$ cat config.mk
export PLATFORM = asap7
export DESIGN_NAME = otp_xor
export DESIGN_NICKNAME = d
export VERILOG_FILES = /design/src/rtl/otp_xor.sv
export SDC_FILE = /design/constraint.sdc
export NUM_CORES = 1
export LEC_CHECK = 0
export ABC_AREA = 0
export CAP_MARGIN = 20
export CORE_UTILIZATION = 30
export CORNER = BC
export DETAILED_ROUTE_END_ITERATION = 16
export DONT_BUFFER_PORTS = 1
export GPL_TIMING_DRIVEN = 0
export PLACE_DENSITY = 0.48
export SYNTH_ARGS = -nofsm -noshare
export SYNTH_HDL_FRONTEND = slang
export SYNTH_SLANG_ARGS = --single-unit
$ cat constraint.sdc
# times in ps, capacitances in fF
create_clock -name iclk -period 290 [get_ports iclk]
set_clock_uncertainty 15 [all_clocks]
set_input_delay 58 -clock iclk [delete_from_list [all_inputs] [get_ports iclk]]
set_output_delay 58 -clock iclk [all_outputs]
set_load 2 [all_outputs]
$ cat src/rtl/otp_xor.sv
// One-time-pad XOR engine for a block of nibbles held in RAM.
// For every 16-nibble group it requests a fresh 64-bit pad. It then streams
// 16 read addresses, and writes (read data XOR pad nibble) one cycle behind
// each read. The block is finished when the ADDR_W-bit nibble counter wraps.
// ADDR_W must be at least 4 so that a block holds whole 16-nibble groups.
module otp_xor #(
  parameter int ADDR_W = 10
) (
  input  logic              iclk,
  input  logic              irst,
  input  logic              istart,
  output logic              ogen_otp,
  input  logic              iotp_ready,
  input  logic [63:0]       iotp,
  output logic [ADDR_W-1:0] ord_addr,
  input  logic [3:0]        irdata,
  output logic [ADDR_W-1:0] owr_addr,
  output logic [3:0]        owdata,
  output logic              owrite_en,
  output logic              obusy,
  output logic              odone
);

  typedef enum logic [2:0] {
    ST_IDLE = 3'd0,
    ST_REQ  = 3'd1,
    ST_WAIT = 3'd2,
    ST_XOR  = 3'd3,
    ST_DONE = 3'd4
  } state_t;

  // Pad nibble idx, counted from the most significant nibble:
  // idx 0 -> pad[63:60], idx 15 -> pad[3:0].
  function automatic logic [3:0] pad_nibble(input logic [63:0] pad, input logic [3:0] idx);
    logic [5:0] lsb;
    lsb = {~idx, 2'b00};
    return pad[lsb +: 4];
  endfunction

  state_t            state_q;
  logic [ADDR_W-1:0] cnt_q;      // address of the next nibble to read
  logic [63:0]       pad_q;
  logic [ADDR_W-1:0] rd_addr_q;
  logic [ADDR_W-1:0] wr_addr_q;
  logic [3:0]        wnib_q;     // pad nibble that belongs to wr_addr_q
  logic              wr_en_q;
  logic              gen_q;
  logic              busy_q;
  logic              done_q;

  logic [ADDR_W-1:0] cnt_d;
  logic [3:0]        nib_d;

  // Counter increment and the pad nibble for the address being read.
  always_comb begin
    cnt_d = cnt_q + {{(ADDR_W-1){1'b0}}, 1'b1};
    nib_d = pad_nibble(pad_q, rd_addr_q[3:0]);
  end

  // Control FSM together with the read address and the one-cycle write stage.
  always_ff @(posedge iclk or posedge irst) begin
    if (irst) begin
      state_q   <= ST_IDLE;
      cnt_q     <= {ADDR_W{1'b0}};
      pad_q     <= 64'h0;
      rd_addr_q <= {ADDR_W{1'b0}};
      wr_addr_q <= {ADDR_W{1'b0}};
      wnib_q    <= 4'h0;
      wr_en_q   <= 1'b0;
      gen_q     <= 1'b0;
      busy_q    <= 1'b0;
      done_q    <= 1'b0;
    end else begin
      // Every read issued in XOR is written back on the next cycle,
      // whichever state follows.
      wr_en_q <= (state_q == ST_XOR);
      if (state_q == ST_XOR) begin
        wr_addr_q <= rd_addr_q;
        wnib_q    <= nib_d;
      end

      case (state_q)
        ST_IDLE: begin
          gen_q  <= 1'b0;
          done_q <= 1'b0;
          if (istart) begin
            state_q <= ST_REQ;
            cnt_q   <= {ADDR_W{1'b0}};
            gen_q   <= 1'b1;
            busy_q  <= 1'b1;
          end
        end
        ST_REQ: begin
          gen_q   <= 1'b0;
          state_q <= ST_WAIT;
        end
        ST_WAIT: begin
          if (iotp_ready) begin
            pad_q     <= iotp;
            rd_addr_q <= cnt_q;
            cnt_q     <= cnt_d;
            state_q   <= ST_XOR;
          end
        end
        ST_XOR: begin
          if (cnt_q[3:0] != 4'd0) begin
            rd_addr_q <= cnt_q;
            cnt_q     <= cnt_d;
          end else if (cnt_q == {ADDR_W{1'b0}}) begin
            state_q <= ST_DONE;
            done_q  <= 1'b1;
          end else begin
            state_q <= ST_REQ;
            gen_q   <= 1'b1;
          end
        end
        ST_DONE: begin
          done_q  <= 1'b0;
          busy_q  <= 1'b0;
          state_q <= ST_IDLE;
        end
        default: begin
          gen_q   <= 1'b0;
          done_q  <= 1'b0;
          busy_q  <= 1'b0;
          state_q <= ST_IDLE;
        end
      endcase
    end
  end

  assign ogen_otp  = gen_q;
  assign ord_addr  = rd_addr_q;
  assign owr_addr  = wr_addr_q;
  assign owrite_en = wr_en_q;
  assign obusy     = busy_q;
  assign odone     = done_q;
  // The RAM data arrives during the write cycle, so only this XOR is combinational.
  assign owdata    = wr_en_q ? (irdata ^ wnib_q) : 4'h0;

endmodule

$ cat asap7_excerpts/config.mk
# Excerpt of asap7/config.mk
# The design's config.mk overrides what is set with ?=.
export DONT_USE_CELLS          = *x1p*_ASAP7* *xp*_ASAP7*
export DONT_USE_CELLS          += SDF* ICG*
export PLACE_DENSITY ?= 0.60
export MIN_ROUTING_LAYER       ?= M2
export MIN_CLK_ROUTING_LAYER   ?= M4
export MAX_ROUTING_LAYER       ?= M7
$ cat asap7_excerpts/tech.lef
# Excerpt of asap7/lef/asap7_tech_1x_201209.lef
LAYER M2
  TYPE ROUTING ;
  DIRECTION HORIZONTAL ;
  WIDTH 0.018 ;
  PITCH 0.045 0.036 ;
END M2
LAYER M3
  TYPE ROUTING ;
  DIRECTION VERTICAL ;
  PITCH 0.036 ;
  WIDTH 0.018 ;
END M3
LAYER M4
  TYPE ROUTING ;
  DIRECTION HORIZONTAL ;
  PITCH 0.048 ;
  WIDTH 0.024 ;
END M4
LAYER M5
  TYPE ROUTING ;
  DIRECTION VERTICAL ;
  PITCH 0.048 ;
  WIDTH 0.024 ;
END M5
LAYER M6
  TYPE ROUTING ;
  DIRECTION HORIZONTAL ;
  PITCH 0.064 ;
  WIDTH 0.032 ;
END M6
LAYER M7
  TYPE ROUTING ;
  DIRECTION VERTICAL ;
  PITCH 0.064 ;
  WIDTH 0.032 ;
  TYPE ROUTING ;
  DIRECTION VERTICAL ;
END M7
# Excerpt of asap7/lef/asap7sc7p5t_28_R_1x_220121a.lef
SITE asap7sc7p5t
  CLASS CORE ;
  SIZE 0.054 BY 0.270 ;
END asap7sc7p5t
$ cat asap7_excerpts/setRC.tcl
# Excerpt of asap7/setRC.tcl
# kohm/um and fF/um, for estimates until the routed wires are extracted.
set_layer_rc -layer M2 -resistance 4.62311E-02 -capacitance 1.84542E-01
set_layer_rc -layer M3 -resistance 3.63251E-02 -capacitance 1.53955E-01
set_layer_rc -layer M4 -resistance 2.03083E-02 -capacitance 1.89434E-01
set_layer_rc -layer M5 -resistance 1.93005E-02 -capacitance 1.71593E-01
set_layer_rc -layer M6 -resistance 1.18619E-02 -capacitance 1.76146E-01
set_layer_rc -layer M7 -resistance 1.25311E-02 -capacitance 1.47030E-01
set_wire_rc -signal -resistance 3.23151E-02 -capacitance 1.73323E-01
set_wire_rc -clock -resistance 5.13971E-02 -capacitance 1.44549E-01
$ cat asap7_excerpts/cells.lib
/* An excerpt, not the whole library; the values are those that the flow read. Cells: for some kinds
   of gate, the type with the most total area after synthesis of run 1. Some cells of the worst
   setup path after synthesis of run 1 are included. Some of that path's arcs have their delay
   table, in full. All files have the units and conditions of the first. Other cells, attributes and
   tables are omitted. */
/* asap7/lib/NLDM/asap7sc7p5t_OA_RVT_FF_nldm_211120.lib.gz */
library (asap7sc7p5t_OA_RVT_FF_nldm_211120) {
  delay_model : table_lookup;
  capacitive_load_unit (1,ff);
  leakage_power_unit : "1pW";
  time_unit : "1ps";
  voltage_unit : "1V";
  input_threshold_pct_fall : 50;
  input_threshold_pct_rise : 50;
  nom_temperature : 0;
  nom_voltage : 0.77;
  output_threshold_pct_fall : 50;
  output_threshold_pct_rise : 50;
  slew_lower_threshold_pct_fall : 10;
  slew_lower_threshold_pct_rise : 10;
  slew_upper_threshold_pct_fall : 90;
  slew_upper_threshold_pct_rise : 90;
  operating_conditions (PVT_0P77V_0C) {
    process : 1;
    temperature : 0;
    voltage : 0.77;
  }
  lu_table_template (delay_template_7x7_x1) {
    variable_1 : input_net_transition;
    variable_2 : total_output_net_capacitance;
  }
  cell (OA21x2_ASAP7_75t_R) {
    area : 0.10206;
    leakage_power () {
      value : 118.393;
    }
    pin (Y) {
      direction : output;
      function : "(A1 * B) + (A2 * B)";
    }
    pin (A1) {
      direction : input;
      capacitance : 0.618357;
    }
    pin (A2) {
      direction : input;
      capacitance : 0.64849;
    }
    pin (B) {
      direction : input;
      capacitance : 0.636321;
    }
  }
  cell (OA31x2_ASAP7_75t_R) {
    area : 0.2187;
    pin (Y) {
      direction : output;
      function : "(A1 * B1) + (A2 * B1) + (A3 * B1)";
      timing () {
        related_pin : "A3";
        timing_sense : positive_unate;
        timing_type : combinational;
        cell_rise (delay_template_7x7_x1) {
          index_1 ("5, 10, 20, 40, 80, 160, 320");
          index_2 ("1.44, 2.88, 5.76, 11.52, 23.04, 46.08, 92.16");
          values ( \
            "18.4112, 21.1719, 25.6701, 33.7745, 49.1873, 79.6632, 140.47", \
            "19.6394, 22.3431, 26.8892, 34.9914, 50.4238, 80.8895, 141.703", \
            "22.4587, 25.1474, 29.6834, 37.7863, 53.2123, 83.6895, 144.502", \
            "26.8276, 29.5638, 34.2378, 42.4194, 57.8266, 88.2905, 149.084", \
            "32.8139, 35.6547, 40.3114, 48.556, 64.0676, 94.7412, 155.465", \
            "41.1337, 44.2029, 49.0589, 57.3058, 72.8448, 103.516, 164.637", \
            "52.8685, 56.3086, 61.6793, 70.2997, 85.9016, 116.49, 177.548" \
          );
        }
      }
    }
    pin (A1) {
      direction : input;
      capacitance : 0.976859;
    }
    pin (A2) {
      direction : input;
      capacitance : 0.981166;
    }
    pin (A3) {
      direction : input;
      capacitance : 1.15869;
    }
    pin (B1) {
      direction : input;
      capacitance : 0.556164;
    }
  }
}
/* asap7/lib/NLDM/asap7sc7p5t_SIMPLE_RVT_FF_nldm_211120.lib.gz */
library (asap7sc7p5t_SIMPLE_RVT_FF_nldm_250407) {
  lu_table_template (delay_template_7x7) {
    variable_1 : input_net_transition;
    variable_2 : total_output_net_capacitance;
  }
  cell (AND4x1_ASAP7_75t_R) {
    area : 0.10206;
    pin (Y) {
      direction : output;
      function : "(A * B * C * D)";
      timing () {
        related_pin : "C";
        timing_sense : positive_unate;
        timing_type : combinational;
        cell_rise (delay_template_7x7) {
          index_1 ("5, 10, 20, 40, 80, 160, 320");
          index_2 ("0.72, 1.44, 2.88, 5.76, 11.52, 23.04, 46.08");
          values ( \
            "21.228, 24.1138, 28.9572, 37.3467, 52.886, 83.1932, 143.601", \
            "21.9798, 24.868, 29.7015, 38.0986, 53.6316, 83.9564, 144.355", \
            "23.4164, 26.2972, 31.1271, 39.5331, 55.0666, 85.3881, 145.799", \
            "25.615, 28.5882, 33.5261, 42.048, 57.6613, 87.979, 148.364", \
            "29.1102, 32.1489, 37.1619, 45.7675, 61.5482, 92.0354, 152.426", \
            "34.3787, 37.5717, 42.7477, 51.4943, 67.2519, 97.8454, 158.496", \
            "41.9928, 45.6135, 51.1884, 60.309, 76.4172, 107.058, 167.746" \
          );
        }
      }
    }
    pin (A) {
      direction : input;
      capacitance : 0.65759;
    }
    pin (B) {
      direction : input;
      capacitance : 0.613859;
    }
    pin (C) {
      direction : input;
      capacitance : 0.612111;
    }
    pin (D) {
      direction : input;
      capacitance : 0.630056;
    }
  }
  cell (NAND2x1_ASAP7_75t_R) {
    area : 0.08748;
    cell_leakage_power : 73.0228;
    leakage_power () {
      value : 73.0228;
    }
    pin (Y) {
      direction : output;
      function : "(!A) + (!B)";
    }
    pin (A) {
      direction : input;
      capacitance : 1.07898;
    }
    pin (B) {
      direction : input;
      capacitance : 1.08055;
    }
  }
}
/* asap7/lib/NLDM/asap7sc7p5t_SEQ_RVT_FF_nldm_220123.lib */
library (asap7sc7p5t_SEQ_RVT_FF_nldm_220123) {
  cell (DFFASRHQNx1_ASAP7_75t_R) {
    area : 0.37908;
    leakage_power () {
      value : 190.671;
    }
    pin (QN) {
      direction : output;
      function : "IQN";
    }
    pin (CLK) {
      direction : input;
      capacitance : 0.503152;
    }
    pin (D) {
      direction : input;
      capacitance : 0.623429;
    }
    pin (RESETN) {
      direction : input;
      capacitance : 0.802909;
    }
    pin (SETN) {
      direction : input;
      capacitance : 1.16446;
    }
    ff (IQN,IQNN) {
      clear : "!SETN";
      clocked_on : "CLK";
      next_state : "!D";
      preset : "!RESETN";
    }
  }
}
The excerpt's cells in the synthesized netlist of run 1
instances and area
  cell type                      count  area of all instances (um^2)
  DFFASRHQNx1                    105    39.803
  NAND2x1                        137    11.985
  OA21x2                         88     8.981
  AND4x1                         6      0.612
  OA31x2                         1      0.219
  types not in the excerpt (31)  189    16.942
  all cells                      526    78.542

Cell delays on the worst setup path before layout of run 1
OpenSTA, ideal clock, no wires.

start of the path
  path type = register to register
  clock arrival at the launching flip-flop = 0.0 ps

arc by arc
  cell type    pins       edge in and out  input slew (ps)  fanout  output load (fF)  cell delay (ps)
  DFFASRHQNx1  CLK to QN  rise to rise     0.0              5       4.33              49.6
  AND4x1       C to Y     rise to rise     35.7             4       3.57              35.0
  OA31x2       A3 to Y    rise to rise     27.3             5       3.01              27.0
  OR2x2        B to Y     rise to rise     14.4             1       0.69              15.0
  BUFx3        A to Y     rise to rise     6.9              7       6.30              17.2
  OA21x2       A1 to Y    rise to rise     15.7             1       0.61              17.4
  OA21x2       A1 to Y    rise to rise     6.5              1       0.62              14.8

end of the path
  data arrival time = 176.1 ps
  required time = 260.3 ps
  slack = 84.2 ps

==> metrics.yaml, run 1 <==
layout-drive-gt1-share: 0.385
p_int_uw: 1920
max_stage_delay_ps: 45
hold_viol_final: 0
post_drt_wl_per_cell_um: 2.18
finalCritPeriodShare: 0.767
drc: 0
min_period_ps: 222
grt_max_degree: 40
yosysWarnings: 1
start_util: 0.305
fin_cells: 851
h-tree-depth: 3
hold_buffers: 65
rsz0062_at_grt: "false"
cts_buffers: 9
place_congestion: 0.563
design.die.area_um2: 331
cp.depth: 3
cts_tree: "done"
drv_slew: 0
seq_area_frac_synth: 0.507
ant_nets: 0
worst_pin_slew_ps: 81.6
status: "finished, final reports clean"
clock.fmax_mhz: 4500
final_nets: 800
ys_ff_latch: 105
crit_type: "reg2out"
clkTransAtPathRegs_ps: 25
synth_area_leaders: "DFFASRHQNx1, NAND2x1, OA21x2"
routed_wl_mm: 1.86
clk_latency_ps: 52
fp-row-count: 59
whs_ps: 2.75
fp.coreArea_um2: 257
grt_pass1_wl_mm: 2.79
power.leakage_uw: 0.0480
hold_class: "in2reg"
vias: 5514
peakVddDrop_mv: 7.29
crit_arrival_ps: 149
synth_area_um2: 78.5
grt_usage: 0.0685
dp_hpwl_mm: 1.42
drt-pass1-iter-count: 3
root_buffer: "BUFx4"
switching_share: 0.390
min_from: "iotp[20]"
combPwrFrac: 0.523
ys_top_cells_by_count: "NAND2x1, DFFASRHQNx1, OA21x2"
r2r_start: "cnt_q[2]"
synth_most_common_cell: "NAND2x1"
drt_iter0_drc: 92
crit_path_start: "ord_addr[1]"
via_per_inst: 6.48
fp.dieW_um: 18.2
critPathCaptureType: "primary output"
netlist_instances: 526
cp_num_buf_inv: 3
critPathSlowestCell: "DFFASRHQNx1"
area_growth_pct: 21.7
slew_headroom: 0.745
switchingPower_uw: 1230
ioPinCount: 100
dieHeight_um: 18.2
crit_family: "buffers and inverters"
path_cells: "BUFx6f, INVx5, BUFx2"
dp_cells: 751
drv_cap: 0
p_seq_frac: 0.368
reg2regPathDepth: 6
p_clk_frac: 0.109
power_density_nw_per_um2: 32900
clock-sinks: 105
synth.distinct_cells: 36
port_buffers: 0
grt_pass1_vias: 5074
syn_area_per_cell_um2: 0.149
synthArstFlopShare: 1.00
cts_max_path_buffers: 2
required_ps: 217
setup_viol: 0
worstHoldPathCells: 2
post-synth-top-area-cell: "DFFASRHQNx1"
postCtsSetupBuffers: 0
cp_max_fo: 10
antenna_cells: 0
overflow: 0
synthFlopType: "DFFASRHQNx1"
cts_resized: 0
synth_top_cell_area_share: 0.507
critPathLaunchType: "flop"
layout by cell type (no fill, tap or decap), types with 2 or more instances in the layout:
master,count
AND3x1,9
INVx2,2
OA21x2,88
OR4x1,10
BUFx2,94
OR2x2,5
DFFASRHQNx1,105
OA211x2,22
AO33x2,5
AOI211x1,2
AOI21x1,2
BUFx4f,3
OR3x1,11
BUFx16f,3
AND4x1,6
OAI21x1,6
BUFx6f,6
AND2x2,12
AO21x1,4
XNOR2x2,4
NAND2x1,137
BUFx4,9
INVx3,4
NOR2x1,2
TIEHIx1,105
BUFx12,2
BUFx3,13
INVx5,4
INVx1,47
per-layer routing:
layer	global-route usage	routed length [um]	vias up
M1	-	-	2025
M2	0.152	723	3149
M3	0.138	912	275
M4	0.0285	153	65
M5	0.0179	68	0
M6	0	0	0
M7	0	0	-
worst paths after layout:
path	to	slack, ps
max	ord_addr[1]	68
min	pad_q[20]	3
max reg2reg	cnt_q[9]	71
min reg2reg	obusy	24
max in group asynchronous	pad_q[18]	163
min in group asynchronous	odone	14
area by class of cell:
class | instances | area [um^2]
Multi-Input combinational cell | 333 | 32.8
Tap cell | 118 | 3.44
Tie cell | 105 | 4.59
Fill cell | 1280 | 162
Inverter | 54 | 2.58
Buffer | 33 | 3.35
Sequential cell | 105 | 39.8
Clock inverter | 4 | 0.379
Clock buffer | 12 | 1.56
Timing Repair Buffer | 87 | 7.09
state kept, by name, summed over array words and instances (netlist names):
signal     flops
pad_q         64
ogen_otp       1
cnt_q         10
wnib_q         4
owr_addr      10
odone          1
ord_addr      10
owrite_en      1
obusy          1
state_q        3
power by group through the flow:
stage | clock (uW) | sequential [uW] | combinational [uW]
after floorplan | 0 | 1150 | 1450
after global placement | 0 | 1180 | 1610
after detailed placement | 0 | 1180 | 1630
after CTS | 350 | 1160 | 1650
after global routing | 366 | 1170 | 1720
final | 342 | 1160 | 1640
through the flow:
stage | area [um^2] | utilization | setup WS (ps) | power, uW | setup TNS (ps)
2_1_floorplan | 83.1 | - | 23.7 | 2600 | 0
3_3_place_gp | 86.5 | 0.336 | -43.6 | 2800 | -3675
3_5_place_dp | 87.5 | 0.340 | 76.3 | 2800 | 0
4_1_cts | 94.2 | 0.366 | 65.8 | 3160 | 0
5_1_grt | 95.6 | 0.372 | 60.7 | 3270 | 0
6_report | 95.6 | 0.372 | 67.6 | 3140 | 0
worst reg2reg max path, delay by kind of cell (launching register included):
kind,cells,stage delay (ps)
buf+inv,1,18
compound gates,3,63
simple gates,2,53
flops,1,58
kinds of logic (layout without fill, tap and decap cells):
family	after synthesis	in the layout	share of synthesized area
AOI/OAI and AO/OA	133	133	0.185
DFF	105	105	0.507
buffers and inverters	87	190	0.0754
other	1	105	0.000557
xor gates and xnor gates	5	5	0.0102
and+or+nand+nor	195	195	0.222
No activity file was read; power rests on OpenSTA's default activity.
==> run 2, diff against run 1 <==
==> constraint.sdc (replaced) <==
# times in ps, capacitances in fF
create_clock -name iclk -period 210 [get_ports iclk]
set_clock_uncertainty 15 [all_clocks]
set_input_delay 42 -clock iclk [delete_from_list [all_inputs] [get_ports iclk]]
set_output_delay 42 -clock iclk [all_outputs]
set_load 2 [all_outputs]
==> run 2 against run 1 <==
First-iteration DRC count rose by 59%. Register-to-register slack got worse by 67 ps. Sequential power rose by 37%. Die area did not move. Critical path type is now reg2reg.
==> metrics.yaml, run 2 (same netlist as run 1, synthesis figures left out) <==
dieHeight_um: 18.2
worstHoldPathCells: 4
peakVddDrop_mv: 10.8
wl_m3_um: 957
critPathLaunchType: "flop"
fill_cells: 1300
crit_arrival_ps: 228
layout_common_cells: "BUFx2, NAND2x1, DFFASRHQNx1, TIEHIx1, OA21x2"
vias: 5910
drv_slew: 0
final_common_cell: "BUFx2"
post_drt_wl_per_cell_um: 1.98
clock-sinks: 105
register_area_um2: 39.8
h-tree-depth: 3
overflow: 0
largest_register: "pad_q"
drt-pass1-iter-count: 4
worst_pin_slew_ps: 112
fp.coreArea_um2: 257
stdcell_area_um2: 105
cts_buffers: 9
ioPinCount: 100
switching_share: 0.390
p_seq_frac: 0.353
multi_input_area_um2: 32.9
wl_m2_um: 773
power_density_nw_per_um2: 42700
antenna_cells: 0
grt_max_degree: 41
dp_hpwl_mm: 1.41
final_nets: 926
hold_class: "in2reg"
drt_iter0_drc: 146
drv_cap: 0
power.leakage_uw: 0.0545
start_util: 0.305
required_ps: 232
switchingPower_uw: 1750
clk_latency_ps: 51
clkTransAtPathRegs_ps: 23
min_period_ps: 206
grt_pass1_wl_mm: 2.94
hold_viol_final: 0
cts_tree: "done"
via_per_inst: 6.05
root_buffer: "BUFx4"
whs_ps: 3.01
cp_max_fo: 10
finalSetupTns_ps: 0
grt_usage: 0.0710
combPwrFrac: 0.550
fp-row-count: 59
rsz0062_at_grt: "true"
port_buffers: 0
layout-drive-gt1-share: 0.478
place_area_um2: 87.2
cts_max_path_buffers: 2
slew_headroom: 0.651
ant_nets: 0
critPathCaptureType: "flop"
setup_viol: 0
finalCritPeriodShare: 0.982
wl_m4_um: 143
crit_type: "reg2reg"
area_growth_pct: 33.8
p_int_uw: 2740
grt_pass1_vias: 5590
clock.fmax_mhz: 4850
routed_wl_mm: 1.93
status: "finished, final reports clean"
drc: 0
p_clk_frac: 0.097
place_congestion: 0.552
reg2regPathDepth: 7
largest_reg_flops: 64
design.die.area_um2: 331
fp.dieW_um: 18.2
==> run 2: cell count changes in the layout (fill, tap and decap cells not counted), moves of 3 or more <==
cell	delta
BUFx6f	+3
BUFx3	+9
BUFx2	+111
BUFx4f	+4
==> run 2: power by group through the flow <==
stage	Sequential (uW)	Clock, uW	Combinational [uW]
after floorplan	1580	0	2010
after global placement	1630	0	2230
after detailed placement	1620	0	2250
after CTS	1590	446	2430
after global routing	1610	463	2590
final	1590	434	2470
==> run 2: timing repair <==
item,CTS,global route
setup buffers,12,3
endpoints found under the setup margin,68,65
resized for setup,8,7
pin swaps,2,5
endpoints found under the hold margin,96,24
hold buffers,157,39
==> run 2: path summary, 6_finish.rpt <==
kind | startpoint | endpoint | slack (ps)
min in group asynchronous | irst | state_q[1] | 6
setup / recovery | state_q[2] | pad_q[21] | 4
max in group asynchronous | irst | pad_q[18] | 104
hold reg to reg | obusy | obusy | 25
setup reg to reg | state_q[2] | pad_q[21] | 4
hold / removal | istart | obusy | 3
==> run 2: final cells by class <==
cell class | count | share of cell area
sequential | 105 | 0.379
clock inverter | 6 | 0.00735
multi-input combinational | 333 | 0.313
inverter | 54 | 0.0247
buffer | 33 | 0.0348
timing repair buffer | 213 | 0.155
tie | 105 | 0.0437
clock buffer | 10 | 0.0110
tap | 118 | 0.0327
==> run 2: per-layer routing <==
metal / global-route usage / share of wire
M5: 0.0183 / 0.029
M3: 0.144 / 0.50
M6: 0 / 0
M4: 0.0232 / 0.074
M7: 0 / 0
M2: 0.162 / 0.40
==> run 2: stage by stage <==
stage | std cells | worst slack [ps] | utilization | total power [uW]
after floorplan | 630 | 4.22 | - | 3590
after global placement | 748 | -4.97 | 0.336 | 3860
after detailed placement | 750 | -4.35 | 0.339 | 3870
final | 977 | 3.73 | 0.409 | 4480
after global routing | 977 | -2.62 | 0.409 | 4660
after CTS | 935 | 1.06 | 0.396 | 4470
==> run 2: worst max-delay path: stages, from the launching register on <==
cell         delay, ps
DFFASRHQNx1         46
BUFx6f              15
INVx3                8
OR4x1               32
BUFx6f              21
BUFx4f              22
NAND2x1             11
OA21x2              17
==> run 3, diff against run 2 <==
--- a/config.mk
+++ b/config.mk
@@ -9,9 +9,11 @@
 export CAP_MARGIN = 20
 export CORE_UTILIZATION = 30
 export CORNER = BC
+export CTS_CLUSTER_SIZE = 24
 export DETAILED_ROUTE_END_ITERATION = 16
 export DONT_BUFFER_PORTS = 1
 export GPL_TIMING_DRIVEN = 0
+export HOLD_SLACK_MARGIN = 6.0
 export PLACE_DENSITY = 0.48
 export SYNTH_ARGS = -nofsm -noshare
 export SYNTH_HDL_FRONTEND = slang
==> run 3 against run 2 <==
Register-to-register slack barely moved. Fmax rose by 0.31%. Final area barely moved. Global-route usage barely moved. Clock-buffer cell count did not move.
==> metrics.yaml, run 3 (same netlist as run 1, synthesis figures left out) <==
status: "finished, final reports clean"
crit_family: "buffers and inverters"
min_period_ps: 206
path_cells: "BUFx3, INVx1, OR4x1, BUFx6f, BUFx4f, NAND2x1, OA21x2"
overflow: 0
fp-row-count: 59
fill_cells: 1304
power_density_nw_per_um2: 42300
required_ps: 232
largest_reg_flops: 64
port_buffers: 0
critPathSlowestCell: "DFFASRHQNx1"
grt_pass1_wl_mm: 2.94
reg2regPathDepth: 7
antenna_cells: 0
cts_tree: "done"
wl_m4_um: 142
wl_m3_um: 955
cts_max_path_buffers: 2
wl_m2_um: 783
power.leakage_uw: 0.0543
drt-pass1-iter-count: 4
root_buffer: "BUFx4"
final_common_cell: "BUFx2"
largest_register: "pad_q"
place_congestion: 0.552
grt_max_degree: 41
crit_arrival_ps: 228
final_nets: 926
start_util: 0.305
clock-sinks: 105
drt_iter0_drc: 172
peakVddDrop_mv: 10.8
cts_buffers: 9
crit_type: "reg2reg"
hold_viol_final: 0
ff2ff_setup_slack_ps: 4
crit_path_start: "state_q[0]"
max_stage_delay_ps: 42
rsz0062_at_grt: "true"
register_area_um2: 39.8
worst_pin_slew_ps: 101
h-tree-depth: 3
critPathCaptureType: "flop"
multi_input_area_um2: 32.9
drv_cap: 0
cp_max_fo: 10
via_per_inst: 6.04
layout-drive-gt1-share: 0.478
dieHeight_um: 18.2
drc: 0
fp.coreArea_um2: 257
reg2reg_to: "pad_q[21]"
dp_cells: 750
critPathLaunchType: "flop"
cp_num_buf_inv: 4
drv_slew: 0
dpl_worst_slack_ps: -4.35
hold_class: "in2async"
layout_setup_ws_ps: 4.36
slew_headroom: 0.683
layout_common_cells: "BUFx2, NAND2x1, DFFASRHQNx1, TIEHIx1, OA21x2"
fp.dieW_um: 18.2
fin_cells: 977
vias: 5905
area_growth_pct: 33.8
grt_usage: 0.0711
routed_wl_mm: 1.94
design.die.area_um2: 331
ioPinCount: 100
r2r_start: "state_q[0]"
dp_hpwl_mm: 1.41
post_drt_wl_per_cell_um: 1.98
clkTransAtPathRegs_ps: 24
ant_nets: 0
clock.fmax_mhz: 4860
clk_latency_ps: 51
setup_viol: 0
finalCritPeriodShare: 0.979
grt_pass1_vias: 5570
run 3: cell count changes in the layout (fill, tap and decap cells not counted):
cell,change
BUFx4f,+1
BUFx3,-2
BUFx2,+2
BUFx6f,-1
run 3: cell type report:
class,instances,share of cell area
sequential,105,0.379
timing repair buffer,213,0.154
tap,118,0.0328
buffer,33,0.0346
tie,105,0.0437
clock buffer,10,0.0110
multi-input combinational,333,0.313
inverter,54,0.0247
clock inverter,6,0.00736
run 3: per-layer routing:
| layer | up-vias | GRT usage | part of all wire |
|---|---|---|---|
| M2 | 3289 | 0.164 | 0.40 |
| M4 | 61 | 0.0232 | 0.073 |
| M7 | - | 0 | 0 |
| M3 | 276 | 0.143 | 0.49 |
| M5 | 2 | 0.0183 | 0.029 |
| M1 | 2277 | - | - |
| M6 | 0 | 0 | 0 |
run 3: how the worst max path moves through the flow:
| stage | end | slack [ps] | cells after the start |
|---|---|---|---|
| finish | pad_q[21] | 4 | 7 |
| global route | pad_q[58] | -2 | 7 |
| CTS | ord_addr[1] | 1 | 3 |
| detailed placement | cnt_q[9] | -4 | 6 |
| global placement | cnt_q[9] | -5 | 6 |
| floorplan | cnt_q[9] | 4 | 6 |
run 3: worst reg2reg max path, delay by kind of cell, from the launching register on:
kind | cells | stage delay (ps)
DFF | 1 | 42
buffers and inverters | 4 | 73
AOI/OAI and AO/OA | 1 | 17
and+or+nand+nor | 2 | 46
run 3: per-stage QoR:
stage | hold WS (ps) | instance area (um^2) | power, uW | util | setup TNS (ps)
final | 8.59 | 105 | 4450 | 0.408 | 0
after global routing | 6.72 | 105 | 4620 | 0.408 | -17.4
after CTS | -13.3 | 102 | 4440 | 0.396 | 0
after detailed placement | 24.4 | 87.2 | 3870 | 0.339 | -61.9
after global placement | 23.7 | 86.5 | 3860 | 0.336 | -21.1
after floorplan | 22.1 | 83.1 | 3590 | - | 0
run 3: what timing repair did:
item                                   CTS  global route
setup buffers                           12             1
pin swaps                                2             3
hold buffers                           157            41
gates cloned                             0             0
setup endpoints to repair               68            60
endpoints found under the hold margin   97            21
resized for setup                        8             6
run 3: where the power goes:
| part | leakage (uW) | internal, uW | total, uW | switching (uW) |
|---|---|---|---|---|
| sequential | 0.0127 | 1300 | 1580 | 289 |
| combinational | 0.0402 | 1250 | 2430 | 1170 |
| clock | 0.00135 | 157 | 434 | 277 |
| total | 0.0543 | 2710 | 4450 | 1740 |
